File: config.mk
export PLATFORM = asap7
export DESIGN_NAME = swervolf_input_debounce
export DESIGN_NICKNAME = d
export VERILOG_FILES = /design/src/rtl/swervolf_pkg.sv /design/src/rtl/swervolf_debounce_bit.sv /design/src/rtl/swervolf_input_debounce.sv
export SDC_FILE = /design/constraint.sdc
export NUM_CORES = 1
export LEC_CHECK = 0
export ABC_AREA = 1
export BUFFER_PORTS_ARGS = -buffer_cell BUFx2_ASAP7_75t_R
export CAP_MARGIN = 0
export CELL_PAD_IN_SITES_DETAIL_PLACEMENT = 0
export CELL_PAD_IN_SITES_GLOBAL_PLACEMENT = 2
export CORE_UTILIZATION = 38
export CORNER = BC
export DETAILED_ROUTE_END_ITERATION = 10
export GPL_ROUTABILITY_DRIVEN = 1
export GPL_TIMING_DRIVEN = 0
export HOLD_SLACK_MARGIN = 10.0
export PLACE_DENSITY = 0.75
export SLEW_MARGIN = 10
export SYNTH_ARGS = -nofsm -noshare
export SYNTH_HDL_FRONTEND = slang
export SYNTH_SLANG_ARGS = --single-unit
File: constraint.sdc
# times in ps, capacitances in fF
create_clock -name clk_core -period 200 [get_ports clk_core]
set_clock_uncertainty 20 [all_clocks]
set_input_delay 40 -clock clk_core [delete_from_list [all_inputs] [get_ports clk_core]]
set_output_delay 40 -clock clk_core [all_outputs]
set_load 3 [all_outputs]
File: src/rtl/swervolf_pkg.sv
// Shared definitions for the switch/button input debounce peripheral:
// register offsets, counter width and a byte-enable helper.
package swervolf_pkg;

  // Width of the per-input stability counter (holds up to 15 ticks).
  localparam int CNT_W = 4;

  // Word offsets (byte address bits [4:2]) of the peripheral registers.
  localparam logic [2:0] ADR_STATE = 3'd0;
  localparam logic [2:0] ADR_RISE  = 3'd1;
  localparam logic [2:0] ADR_FALL  = 3'd2;
  localparam logic [2:0] ADR_IRQEN = 3'd3;
  localparam logic [2:0] ADR_RAW   = 3'd4;

  // Expand the four Wishbone byte selects into a 32-bit bit mask.
  function automatic logic [31:0] byte_mask(input logic [3:0] sel);
    byte_mask = {{8{sel[3]}}, {8{sel[2]}}, {8{sel[1]}}, {8{sel[0]}}};
  endfunction

endpackage

File: src/rtl/swervolf_debounce_bit.sv
// One debounced input: two-flop synchroniser, tick-based stability counter
// and the accepted (debounced) state. Emits single-cycle rise/fall pulses in
// the cycle a change is accepted, so the register file can set its sticky
// flags on the same clock edge that updates the state.
module swervolf_debounce_bit
  import swervolf_pkg::*;
#(
  parameter int STABLE_TICKS = 8
) (
  input  logic clk_core,
  input  logic rstn,
  input  logic i_raw,
  input  logic i_tick,
  output logic o_sync,
  output logic o_state,
  output logic o_rise,
  output logic o_fall
);

  localparam logic [CNT_W-1:0] CNT_LAST = CNT_W'(STABLE_TICKS - 1);

  logic [1:0]       r_sync;
  logic             r_state;
  logic [CNT_W-1:0] r_cnt;
  logic             w_differ;
  logic             w_accept;

  // Bring the asynchronous pin into the clk_core domain.
  always_ff @(posedge clk_core or negedge rstn) begin
    // NOTE: non-blocking so both stages sample the pre-edge values and the
    // chain really is two flops deep.
    if (!rstn) begin
      r_sync <= '0;
    end else begin
      r_sync <= {r_sync[0], i_raw};
    end
  end

  assign w_differ = r_sync[1] ^ r_state;
  assign w_accept = w_differ & i_tick & (r_cnt == CNT_LAST);

  // Count ticks during which the synchronised input disagrees with the
  // debounced state; any return to agreement restarts the count.
  always_ff @(posedge clk_core or negedge rstn) begin
    // NOTE: every flop in this peripheral is a control/status register, so
    // all of them take the asynchronous reset; there is no storage array
    // that could be left unreset.
    if (!rstn) begin
      r_cnt   <= '0;
      r_state <= 1'b0;
    end else if (!w_differ) begin
      r_cnt <= '0;
    end else if (i_tick) begin
      if (r_cnt == CNT_LAST) begin
        r_state <= r_sync[1];
        r_cnt   <= '0;
      end else begin
        r_cnt <= r_cnt + CNT_W'(1);
      end
    end
  end

  assign o_sync  = r_sync[1];
  assign o_state = r_state;
  assign o_rise  = w_accept &  r_sync[1];
  assign o_fall  = w_accept & ~r_sync[1];

endmodule

File: src/rtl/swervolf_input_debounce.sv
// Switch/button input peripheral: shared debounce prescaler, one debounce
// slice per input, sticky edge registers, an interrupt mask and a 32-bit
// Wishbone classic responder for CPU access.
module swervolf_input_debounce
  import swervolf_pkg::*;
#(
  parameter int N_IN         = 21,
  parameter int PRESCALE     = 50000,
  parameter int STABLE_TICKS = 8
) (
  input  logic            clk_core,
  input  logic            rstn,
  input  logic [N_IN-1:0] i_in,
  input  logic [4:0]      i_wb_adr,
  input  logic [31:0]     i_wb_dat,
  input  logic [3:0]      i_wb_sel,
  input  logic            i_wb_we,
  input  logic            i_wb_cyc,
  input  logic            i_wb_stb,
  output logic [31:0]     o_wb_rdt,
  output logic            o_wb_ack,
  output logic            o_irq
);

  localparam int            PW         = (PRESCALE > 1) ? $clog2(PRESCALE) : 1;
  localparam logic [PW-1:0] PRESC_LAST = PW'(PRESCALE - 1);

  // Prescaler
  logic [PW-1:0]   r_presc;
  logic            w_tick;

  // Debounce slices
  logic [N_IN-1:0] w_sync;
  logic [N_IN-1:0] w_state;
  logic [N_IN-1:0] w_rise_p;
  logic [N_IN-1:0] w_fall_p;

  // Register file
  logic [N_IN-1:0] r_rise;
  logic [N_IN-1:0] r_fall;
  logic [N_IN-1:0] r_irqen;

  // Bus interface
  logic            r_ack;
  logic [31:0]     r_rdt;
  logic            r_irq;
  logic [2:0]      w_reg_sel;
  logic            w_access;
  logic            w_wr;
  logic [31:0]     w_byte_mask;
  logic [31:0]     w_wr_data;
  logic [N_IN-1:0] w_clr_rise;
  logic [N_IN-1:0] w_clr_fall;
  logic [31:0]     w_rd_data;
  logic            w_unused;

  // Free-running divider producing one tick every PRESCALE cycles.
  always_ff @(posedge clk_core or negedge rstn) begin
    if (!rstn) begin
      r_presc <= '0;
    end else if (r_presc == PRESC_LAST) begin
      r_presc <= '0;
    end else begin
      r_presc <= r_presc + PW'(1);
    end
  end

  assign w_tick = (r_presc == PRESC_LAST);

  for (genvar g = 0; g < N_IN; g++) begin : g_bit
    swervolf_debounce_bit #(
      .STABLE_TICKS(STABLE_TICKS)
    ) u_bit (
      .clk_core(clk_core),
      .rstn    (rstn),
      .i_raw   (i_in[g]),
      .i_tick  (w_tick),
      .o_sync  (w_sync[g]),
      .o_state (w_state[g]),
      .o_rise  (w_rise_p[g]),
      .o_fall  (w_fall_p[g])
    );
  end

  // A new access is one the responder has not yet acknowledged; the write
  // commits on the same edge that raises ack.
  assign w_reg_sel   = i_wb_adr[4:2];
  assign w_access    = i_wb_cyc & i_wb_stb & ~r_ack;
  assign w_wr        = w_access & i_wb_we;
  assign w_byte_mask = byte_mask(i_wb_sel);
  assign w_wr_data   = i_wb_dat & w_byte_mask;
  assign w_clr_rise  = (w_wr && (w_reg_sel == ADR_RISE)) ? w_wr_data[N_IN-1:0] : '0;
  assign w_clr_fall  = (w_wr && (w_reg_sel == ADR_FALL)) ? w_wr_data[N_IN-1:0] : '0;

  // Byte-address bits and data bits above N_IN carry no information here.
  assign w_unused = ^{i_wb_adr[1:0], w_wr_data};

  // Sticky edge flags: write-1-to-clear, with a same-cycle new edge winning.
  always_ff @(posedge clk_core or negedge rstn) begin
    if (!rstn) begin
      r_rise <= '0;
      r_fall <= '0;
    end else begin
      r_rise <= (r_rise & ~w_clr_rise) | w_rise_p;
      r_fall <= (r_fall & ~w_clr_fall) | w_fall_p;
    end
  end

  // Interrupt mask, updated byte-wise under the byte selects.
  always_ff @(posedge clk_core or negedge rstn) begin
    if (!rstn) begin
      r_irqen <= '0;
    end else if (w_wr && (w_reg_sel == ADR_IRQEN)) begin
      r_irqen <= (r_irqen & ~w_byte_mask[N_IN-1:0]) | w_wr_data[N_IN-1:0];
    end
  end

  // Read multiplexer, zero-extended to the bus width.
  always_comb begin
    // NOTE: default first so every path assigns w_rd_data and no latch forms;
    // unmapped offsets fall through to zero.
    w_rd_data = '0;
    case (w_reg_sel)
      ADR_STATE: w_rd_data = 32'(w_state);
      ADR_RISE:  w_rd_data = 32'(r_rise);
      ADR_FALL:  w_rd_data = 32'(r_fall);
      ADR_IRQEN: w_rd_data = 32'(r_irqen);
      ADR_RAW:   w_rd_data = 32'(w_sync);
      default:   w_rd_data = '0;
    endcase
  end

  // Single-cycle acknowledge with read data captured alongside it and held.
  always_ff @(posedge clk_core or negedge rstn) begin
    if (!rstn) begin
      r_ack <= 1'b0;
      r_rdt <= '0;
    end else begin
      r_ack <= i_wb_cyc & i_wb_stb & ~r_ack;
      if (w_access) begin
        r_rdt <= w_rd_data;
      end
    end
  end

  // Level interrupt for any enabled pending edge.
  always_ff @(posedge clk_core or negedge rstn) begin
    if (!rstn) begin
      r_irq <= 1'b0;
    end else begin
      r_irq <= |((r_rise | r_fall) & r_irqen);
    end
  end

  assign o_wb_ack = r_ack;
  assign o_wb_rdt = r_rdt;
  assign o_irq    = r_irq;

endmodule

==> run_results.csv, run 1 <==
group,metric,value,unit
cts,htreeDepth,1,
cells_and_area,diodes,0,
critical_path,cp.required,239,ps
synth,synth_compound_area_share,15.1,%
drt,routedWlPerCell,2.01,µm
power_and_ir_drop,leakage,140,nW
drt,drc_errors,0,
sta,tightest_slew,222,ps
power_and_ir_drop,p_clk_share,41.1,%
synth,syn-cell-area,213,µm²
power_and_ir_drop,power.internal,2.65,mW
synth,yosys_register_bits,249,
sta,rsz0062_at_grt,"yes",
critical_path,worstPathCellList,"BUFx3, NAND2x1, NOR2x1, NAND2x1, NOR2x2, BUFx12f, BUFx12f, NAND3x2, NAND2x2",
cells_and_area,final_common_cell,"BUFx2",
placed_design,postPlaceCellArea,236,µm²
drt,antenna_left,0,
floorplanning,std_cell_rows,87,
placed_design,port_buffers,72,
floorplanning,dieArea,658,µm²
power_and_ir_drop,ir_drop,0.00632,V
critical_path,startpoint_type,"register",
sta,timing.hold.ws,8.81,ps
synth,synth_comb_area_leader,"simple AND/OR/NAND/NOR gates",
power_and_ir_drop,pwr_density_cell,14400,nW/µm²
drt,wl_m3,2.41,mm
critical_path,critPathMaxStageDelay,44,ps
drt,drtIter0Drc,189,
synth,synth_xor_area_share,5.43,%
grt,grt_pass1_wl,7.25,mm
synth,synth_flop_cell,"DFFASRHQNx1",
placed_design,placedCellCount,2001,
sta,finalCritPeriodShare,106,%
power_and_ir_drop,power,3.92,mW
cts,cts.sinks,249,
cells_and_area,area_growth,27.9,%
grt,grt-ovfl-total,0,
sta,max_freq,4740,MHz
synth,yosysWarningCount,1,
power_and_ir_drop,pwr-share-seq,38.8,%
synth,synth_cells,1494,
placed_design,place_congestion,0.540,
sta,slew_viol_final,0,
critical_path,endpoint_kind,"register",
drt,viasPerCell,6.09,
drt,drt_first_pass_iters,4,
floorplanning,core,554,µm²
sta,setup-tns-final,-1025,ps
placed_design,dp_hpwl,3.24,mm
cells_and_area,final_util,49.1,%
sta,hold_violations,0,
cells_and_area,final_nets,2236,
synth,async_flop_share,100,%
power_and_ir_drop,p_switching,1.27,mW
power_and_ir_drop,combPwrFrac,20.1,%
drt,wl_m2,1.99,mm
outcome,status,"finished, violations left",
cts,worstSkewPairLatency,68,ps
synth,seq_area_frac_synth,44.4,%
drt,wirelength,4.72,mm
drt,via_count,14300,
cts,clockBufferDepth,3,
hold_path,min_path_type,"register to register",
critical_path,path_class,"register to register",
grt,grtUsageTotal,8.58,%
synth,avgSynthCellArea,0.142,µm²
critical_path,cp_slowest_cell,"DFFASRHQNx1",
cts,ctsRootBufferMaster,"BUFx8",
synth,synth_fa_ha_area_share,0,%
floorplanning,start_util,38.4,%
floorplanning,boundaryPins,101,
job,max_cap_viol_count,0,
floorplanning,die_y,25.7,µm
cells_and_area,drive_gt1_share,28.8,%
cells_and_area,final_cell_mix,"BUFx2 (344), INVx1 (307), NAND2x1 (298), DFFASRHQNx1 (249), TIEHIx1 (249)",
floorplanning,die_x,25.7,µm
cts,clk_pin_slew,14,ps
cells_and_area,final_cell_area,272,µm²
cts,cts_buffers,17,
critical_path,critPathBufInv,3,
sta,min_period,211,ps
cts,cts_tree,"built",
cells_and_area,fin_cells,2353,
placed_design,dp_slack,-33.5,ps
critical_path,critical-path-top-delay-family,"simple AND/OR/NAND/NOR gates",
sta,slew_headroom,30.5,%
drt,wl_m4,217,µm
outcome,violations,"negative setup slack",
sta,worst_slack,-11.0,ps
synth,yosys.area_share.simple,25.6,%
grt,grt_max_degree,85,
synth,synth.distinct_cells,29,
sta,setup_viol,156,
critical_path,path_max_fanout,6,
power_and_ir_drop,switching_share,32.4,%
cells_and_area,fillers,2969,
critical_path,crit_arrival,250,ps
grt,grt_pass1_vias,13200,
==> final timing paths <==
path                                               startpoint                                  end  slack (ps)  cells past startpoint
min in group asynchronous                                rstn              r_irqen[13]$_DFFE_PN0P_          18                      6
max in group asynchronous                                rstn  g_bit[12].u_bit.r_sync[0]$_DFF_PN0_          21                      7
hold / removal             g_bit[9].u_bit.r_sync[0]$_DFF_PN0_   g_bit[9].u_bit.r_sync[1]$_DFF_PN0_           9                      1
setup reg to reg                         r_presc[5]$_DFF_PN0_                 r_rise[18]$_DFF_PN0_         -11                      9
hold reg to reg            g_bit[9].u_bit.r_sync[0]$_DFF_PN0_   g_bit[9].u_bit.r_sync[1]$_DFF_PN0_           9                      1
setup / recovery                         r_presc[5]$_DFF_PN0_                 r_rise[18]$_DFF_PN0_         -11                      9
==> cells in the mapped netlist (4+ instances only) <==
master	number	area [µm²]
AND3x1	4	0.350
AOI21x1	63	7.35
NAND3x1	89	14.3
NAND2x1	302	26.4
XOR2x2	68	10.9
BUFx6f	4	0.583
BUFx12f	7	1.84
INVx1	318	13.9
NAND2x2	6	0.875
OAI22x1	42	6.12
BUFx3	8	0.700
XNOR2x2	4	0.642
OAI21x1	107	12.5
DFFASRHQNx1	249	94.4
BUFx2	38	2.77
OA21x2	21	2.14
NOR2x1	123	10.8
AOI211x1	21	3.67
==> sequential cells by signal, indices dropped and copies added (netlist names) <==
name,count
o_wb_rdt,21
r_irqen,21
o_irq,1
r_rise,21
r_fall,21
r_presc,16
g_bit.u_bit.r_cnt,84
g_bit.u_bit.o_state,21
o_wb_ack,1
g_bit.u_bit.r_sync,42
==> per-layer routing <==
layer  GRT usage (%)  share of wire, %  up-vias
M7                 0                 0        -
M3              18.1                51      409
M6                 0                 0        0
M2              20.9                42     8230
M5              1.30               2.0        0
M4              1.28               4.6       72
M1                 -                 -     5609
==> kinds of logic (layout without fill, tap and decap cells) <==
group,count (synthesis),after routing
other,2,260
buffers and inverters,378,805
AOI/OAI and AO/OA,257,257
and+or+nand+nor,536,536
xor gates and xnor gates,72,72
DFF,249,249
==> power groups by stage <==
stage	Sequential, mW	Clock, mW	Combinational, mW
6_report	1.52	1.61	0.789
2_1_floorplan	1.54	0	0.472
3_3_place_gp	1.56	0	0.623
4_1_cts	1.52	1.64	0.754
5_1_grt	1.53	1.69	0.831
3_5_place_dp	1.55	0	0.634
==> layout make-up <==
| class | count | area, µm² | share of cell area (%) |
|---|---|---|---|
| clock buffers | 26 | 6.44 | 2.37 |
| inverters | 319 | 14.1 | 5.19 |
| flip-flops and latches | 249 | 94.4 | 34.7 |
| clock inverters | 3 | 0.729 | 0.268 |
| multi-input cells | 865 | 101 | 37.0 |
| plain buffers | 56 | 6.75 | 2.48 |
| repair buffers | 401 | 32.6 | 12.0 |
| tie cells | 260 | 11.4 | 4.18 |
| well taps | 174 | 5.07 | 1.86 |
==> worst register-to-register path: stages, from the launching register on <==
cell and delay, ps:
DFFASRHQNx1 44, BUFx3 18, NAND2x1 10, NOR2x1 10, NAND2x1 13, NOR2x2 18
BUFx12f 21, BUFx12f 19, NAND3x2 23, NAND2x2 7
==> timing repair <==
| item | 4_1_cts | 5_1_grt |
|---|---|---|
| resized for setup | 52 | 42 |
| endpoints found under the setup margin | 177 | 236 |
| cloned | 6 | 2 |
| hold buffers | 257 | 2 |
| pin swaps | 33 | 21 |
| setup buffers | 36 | 25 |
| endpoints found under the hold margin | 255 | 11 |
Note: power is estimated with default switching activity, not from simulation.
==> inputs of run 2 (changes only) <==
--- a/config.mk
+++ b/config.mk
@@ -7,16 +7,15 @@
 export LEC_CHECK = 0
 export ABC_AREA = 1
 export BUFFER_PORTS_ARGS = -buffer_cell BUFx2_ASAP7_75t_R
-export CAP_MARGIN = 0
 export CELL_PAD_IN_SITES_DETAIL_PLACEMENT = 0
 export CELL_PAD_IN_SITES_GLOBAL_PLACEMENT = 2
-export CORE_UTILIZATION = 38
+export CORE_UTILIZATION = 25
 export CORNER = BC
 export DETAILED_ROUTE_END_ITERATION = 10
 export GPL_ROUTABILITY_DRIVEN = 1
 export GPL_TIMING_DRIVEN = 0
 export HOLD_SLACK_MARGIN = 10.0
-export PLACE_DENSITY = 0.75
+export PLACE_DENSITY = 0.53
 export SLEW_MARGIN = 10
 export SYNTH_ARGS = -nofsm -noshare
 export SYNTH_HDL_FRONTEND = slang
==> run 2 against run 1 <==
Largest cell class unchanged. Core utilization fell by 16 points. Die area is 48% higher. Largest power group unchanged. Worst setup slack lost 10 ps. Design area is 3.5% higher. Flip-flop and latch count did not move. Maximum frequency is 4.6% lower. First-iteration DRC count rose by 22%. Hold slack gained 1.4 ps. Non-clock buffer count up 23. The run still ends with negative setup slack unresolved. Clock power shrank 2%.
==> run_results.csv, run 2 (synthesis gave the netlist of run 1 again) <==
group,metric,value,unit
cells_and_area,fillers,4104,
placed_design,place_congestion,0.546,
grt,grtUsageTotal,6.96,%
drt,via_count,14700,
sta,rsz0062_at_grt,"yes",
sta,timing.hold.ws,10.2,ps
cts,worstSkewPairLatency,68,ps
outcome,status,"finished, violations left",
floorplanning,die_x,31.2,µm
cts,cts.sinks,249,
cts,clk_pin_slew,14,ps
cts,cts_buffers,17,
critical_path,worstPathCellList,"NOR2x2, NAND2x2, INVx2, NAND2x2, NOR2x2, BUFx12f, BUFx12f, BUFx12f, NAND3x2, NAND2x2",
drt,wl_m2,2.49,mm
sta,setup_viol,148,
power_and_ir_drop,power,3.93,mW
critical_path,path_max_fanout,10,
placed_design,dp_hpwl,3.72,mm
placed_design,postPlaceCellArea,239,µm²
cells_and_area,final_cell_mix,"BUFx2 (342), INVx1 (301), NAND2x1 (277), DFFASRHQNx1 (249), TIEHIx1 (249)",
sta,worst_slack,-21.2,ps
floorplanning,dieArea,972,µm²
placed_design,dp_slack,-40.8,ps
sta,hold_violations,0,
power_and_ir_drop,ir_drop,0.00606,V
drt,viasPerCell,5.94,
cells_and_area,final_cell_area,282,µm²
cts,cts_tree,"built",
critical_path,startpoint_type,"register",
critical_path,endpoint_kind,"register",
sta,tightest_slew,175,ps
cells_and_area,largest_reg_flops,84,
grt,grt_max_degree,81,
drt,antenna_left,0,
cells_and_area,area_growth,32.4,%
critical_path,critPathMaxStageDelay,50,ps
drt,wl_m4,249,µm
job,max_cap_viol_count,0,
drt,drtIter0Drc,231,
grt,grt-ovfl-total,0,
drt,routedWlPerCell,2.26,µm
critical_path,crit_arrival,252,ps
grt,grt_pass1_wl,8.25,mm
hold_path,min_path_type,"register to register",
sta,min_period,221,ps
sta,finalCritPeriodShare,111,%
drt,drt_first_pass_iters,5,
sta,max_freq,4520,MHz
floorplanning,core,841,µm²
cells_and_area,final_nets,2259,
critical_path,path_class,"register to register",
drt,drc_errors,0,
power_and_ir_drop,pwr_density_cell,14000,nW/µm²
cells_and_area,top_register,"g_bit.u_bit.r_cnt",
floorplanning,std_cell_rows,107,
cts,ctsRootBufferMaster,"BUFx8",
drt,wirelength,5.58,mm
power_and_ir_drop,leakage,148,nW
floorplanning,start_util,25.3,%
cts,htreeDepth,1,
cells_and_area,final_common_cell,"BUFx2",
critical_path,reg2reg_slack,-21,ps
floorplanning,die_y,31.2,µm
cells_and_area,diodes,0,
sta,slew_headroom,45.2,%
cells_and_area,drive_gt1_share,31.4,%
critical_path,cp_slowest_cell,"DFFASRHQNx1",
sta,slew_viol_final,0,
cells_and_area,largest_registers,"g_bit.u_bit.r_cnt x84, g_bit.u_bit.r_sync x42",
grt,grt_pass1_vias,13700,
cells_and_area,final_util,33.5,%
placed_design,port_buffers,72,
critical_path,cp.required,230,ps
drt,wl_m3,2.74,mm
floorplanning,boundaryPins,101,
cts,clockBufferDepth,3,
outcome,violations,"negative setup slack",
[run 2: changes by cell type in the layout (fill, tap and decap cells not counted), sizes merged]
cell	delta
BUF	+22
INV	+3
CKINVDC	-2
[run 2: report_power, final]
part / switching (mW) / leakage [nW] / internal (mW) / total, mW
Combinational: 0.478 / 114 / 0.361 / 0.839
Clock: 0.735 / 6.05 / 0.832 / 1.57
Sequential: 0.0982 / 27.5 / 1.43 / 1.52
[run 2: metal layers]
layer	track usage (%)	part of all wire, %
M2	17.5	45
M3	14.3	49
M4	0.951	4.5
M5	1.05	1.8
M6	0	0
M7	0	0
[run 2: area by class of cell]
class	instances	area [µm²]	area share [%]
clock buffers	25	6.01	2.13
well taps	268	7.81	2.77
flip-flops and latches	249	94.4	33.5
tie cells	260	11.4	4.04
repair buffers	423	36.6	13.0
plain buffers	57	7.33	2.60
multi-input cells	865	104	36.8
clock inverters	4	0.335	0.119
inverters	319	14.2	5.05
[run 2: critical path, delay by kind of cell (launching register included)]
family	cells	cell delay, ps
simple gates	6	68
buf+inv	4	55
flops	1	50
[run 2: repair_timing]
item                                    in CTS  in global routing
cloned                                       7                  3
hold buffers                               260                  3
setup buffers                               61                 17
endpoints found under the setup margin     194                256
gates resized for setup                    139                 37
hold endpoints to repair                   258                 57
pin swaps                                   42                 26
[run 2: final timing paths]
kind,from,to,cells after the start
hold / removal,g_bit[20].u_bit.r_sync[0]$_DFF_PN0_,g_bit[20].u_bit.r_sync[1]$_DFF_PN0_,1
setup / recovery,r_presc[0]$_DFF_PN0_,g_bit[19].u_bit.o_state$_DFFE_PN0P_,10
hold reg to reg,g_bit[20].u_bit.r_sync[0]$_DFF_PN0_,g_bit[20].u_bit.r_sync[1]$_DFF_PN0_,1
setup reg to reg,r_presc[0]$_DFF_PN0_,g_bit[19].u_bit.o_state$_DFFE_PN0P_,10
max in group asynchronous,rstn,g_bit[17].u_bit.r_cnt[1]$_DFFE_PN0P_,8
min in group asynchronous,rstn,g_bit[3].u_bit.r_sync[0]$_DFF_PN0_,6
[run 2: per-stage QoR]
step / cells / TNS [ps]
after floorplan: 1752 / -800
after global placement: 2092 / -57905
after detailed placement: 2095 / -5868
after CTS: 2451 / -2056
after global routing: 2470 / -3179
final: 2470 / -1709
==> inputs of run 3 (changes only) <==
--- a/config.mk
+++ b/config.mk
@@ -13,10 +13,9 @@
 export CORNER = BC
 export DETAILED_ROUTE_END_ITERATION = 10
 export GPL_ROUTABILITY_DRIVEN = 1
-export GPL_TIMING_DRIVEN = 0
 export HOLD_SLACK_MARGIN = 10.0
 export PLACE_DENSITY = 0.53
-export SLEW_MARGIN = 10
+export SLEW_MARGIN = 25
 export SYNTH_ARGS = -nofsm -noshare
 export SYNTH_HDL_FRONTEND = slang
 export SYNTH_SLANG_ARGS = --single-unit
==> run 3 against run 2 <==
The flow still finishes with violations (negative setup slack). Sequential share of layout area grew 0.57 points. First-iteration DRC count shrank 22%. Combinational power decreased by 0.5%. Cell count shrank 0.49%. Die area unchanged. Largest cell class unchanged. Clock-buffer cell count increased by 2. Largest power group unchanged. Maximum frequency rose by 3.2%. Critical path depth shrank 2. Flip-flop and latch count did not move. Sequential power barely moved. Design area shrank 1.7%.
==> run_results.csv, run 3 (synthesis gave the netlist of run 1 again) <==
group,metric,value,unit
drt,via_count,14200,
cells_and_area,final_common_cell,"BUFx2",
cts,worstSkewPairLatency,68,ps
sta,worst_slack,-14.5,ps
hold_path,min_path_type,"register to register",
grt,grt_pass1_vias,13500,
grt,grt_busiest_layer,"M2",
drt,wirelength,4.91,mm
cells_and_area,diodes,0,
sta,setup-tns-final,-1277,ps
cells_and_area,area_growth,30.2,%
sta,slew_viol_final,0,
grt,grtUsageTotal,6.14,%
cts,cts.sinks,249,
cts,clockBufferDepth,3,
grt,grt-ovfl-total,0,
sta,setup_viol,147,
cts,cts_tree,"built",
critical_path,cp.required,230,ps
sta,min_period,214,ps
power_and_ir_drop,pwr_density_cell,14800,nW/µm²
cells_and_area,largest_registers,"g_bit.u_bit.r_cnt x84, g_bit.u_bit.r_sync x42",
grt,grt_max_degree,52,
critical_path,startpoint_type,"register",
placed_design,port_buffers,75,
grt,use_m3,12.9,%
cells_and_area,drive_gt1_share,29.1,%
floorplanning,die_x,31.2,µm
critical_path,cp-startpoint,"r_presc[8]$_DFF_PN0_",
power_and_ir_drop,ir_drop,0.00677,V
floorplanning,core,841,µm²
cells_and_area,largest_reg_flops,84,
grt,use_m4,0.998,%
cells_and_area,top_register,"g_bit.u_bit.r_cnt",
critical_path,r2r-end,"g_bit[19].u_bit.r_cnt[3]$_DFFE_PN0P_",
cts,clk_pin_slew,14,ps
outcome,violations,"negative setup slack",
drt,drt_first_pass_iters,4,
sta,hold_violations,0,
sta,rsz0062_at_grt,"yes",
power_and_ir_drop,leakage,142,nW
cells_and_area,final_nets,2246,
critical_path,endpoint,"g_bit[19].u_bit.r_cnt[3]$_DFFE_PN0P_",
placed_design,place_congestion,0.535,
floorplanning,std_cell_rows,107,
critical_path,r2r_cells,8,
critical_path,crit_arrival,244,ps
sta,slew_headroom,59.3,%
power_and_ir_drop,power,4.09,mW
drt,drtIter0Drc,181,
cts,ctsRootBufferMaster,"BUFx8",
drt,drc_errors,0,
critical_path,reg2reg_slack,-14,ps
job,max_cap_viol_count,0,
critical_path,path_class,"register to register",
cts,htreeDepth,1,
cts,cts_buffers,18,
critical_path,path_max_fanout,10,
grt,grt_pass1_wl,7.50,mm
critical_path,endpoint_kind,"register",
sta,max_freq,4660,MHz
floorplanning,dieArea,972,µm²
sta,tightest_slew,130,ps
placed_design,dp_hpwl,3.54,mm
grt,gr-usage-m2,14.8,%
drt,viasPerCell,5.76,
sta,finalCritPeriodShare,107,%
floorplanning,die_y,31.2,µm
critical_path,r2r-start,"r_presc[8]$_DFF_PN0_",
drt,antenna_left,0,
outcome,status,"finished, violations left",
cells_and_area,final_cell_mix,"BUFx2 (313), INVx1 (309), NAND2x1 (298), DFFASRHQNx1 (249), TIEHIx1 (249)",
drt,routedWlPerCell,2.00,µm
floorplanning,boundaryPins,101,
floorplanning,start_util,25.3,%
==> run 3: metal layers <==
| metal | share of wire [%] | routed length [µm] |
|---|---|---|
| M2 | 44 | 2170 |
| M3 | 50 | 2450 |
| M4 | 3.9 | 190 |
| M5 | 1.9 | 92 |
| M6 | 0 | 0 |
| M7 | 0 | 0 |
==> run 3: how the worst min path moves through the flow <==
stage	slack, ps	startpoint	to	cells past startpoint
after floorplan	3	rstn	g_bit[0].u_bit.o_state$_DFFE_PN0P_	0
after global routing	10	g_bit[4].u_bit.r_sync[0]$_DFF_PN0_	g_bit[4].u_bit.r_sync[1]$_DFF_PN0_	1
after global placement	11	g_bit[12].u_bit.r_sync[0]$_DFF_PN0_	g_bit[12].u_bit.r_sync[1]$_DFF_PN0_	1
after CTS	10	i_wb_dat[6]	r_fall[6]$_DFF_PN0_	7
final	9	g_bit[13].u_bit.r_sync[0]$_DFF_PN0_	g_bit[13].u_bit.r_sync[1]$_DFF_PN0_	1
after detailed placement	11	g_bit[11].u_bit.r_sync[0]$_DFF_PN0_	g_bit[11].u_bit.r_sync[1]$_DFF_PN0_	1
==> run 3: power breakdown <==
part	leakage, nW	internal (mW)	switching, mW	total (mW)
logic	108	0.363	0.472	0.835
clock network	7.13	0.976	0.753	1.73
registers	27.5	1.43	0.0961	1.52
total	142	2.77	1.32	4.09
==> run 3: what timing repair did <==
item | in CTS | in global routing
setup buffers | 27 | 5
gates cloned | 2 | 2
hold buffers | 258 | 0
endpoints found under the setup margin | 172 | 180
endpoints found under the hold margin | 356 | 0
pin swaps | 22 | 1
gates resized for setup | 69 | 25
==> run 3: stage by stage <==
stage | hold WS, ps | instance area [µm²] | cells | setup slack (ps) | utilization [%]
floorplan | 3.10 | 224 | 1752 | -9.66 | -
global placement | 10.9 | 242 | 2133 | -13.7 | 28.8
detailed placement | 11.1 | 242 | 2133 | -14.4 | 28.8
CTS | 10.1 | 275 | 2451 | -14.2 | 32.7
global route | 10.1 | 277 | 2458 | -23.1 | 32.9
finish | 9.04 | 277 | 2458 | -14.5 | 32.9
==> run 3: critical path, stage by stage, from the launching register on <==
cell         delay [ps]
DFFASRHQNx1          47
INVx1                12
NAND2x1              15
NOR2x1               10
NAND2x1              13
NOR2x2               15
BUFx12f              18
BUFx12f              23
AOI211x1             12
==> run 3: layout make-up <==
cell class,count,area (µm²)
Timing Repair Buffer,466,41.1
Sequential cell,249,94.4
Inverter,319,14.1
Clock inverter,4,0.583
Multi-Input combinational cell,865,101
Tap cell,268,7.81
Fill cell,4158,564
Tie cell,260,11.4
Clock buffer,27,6.93
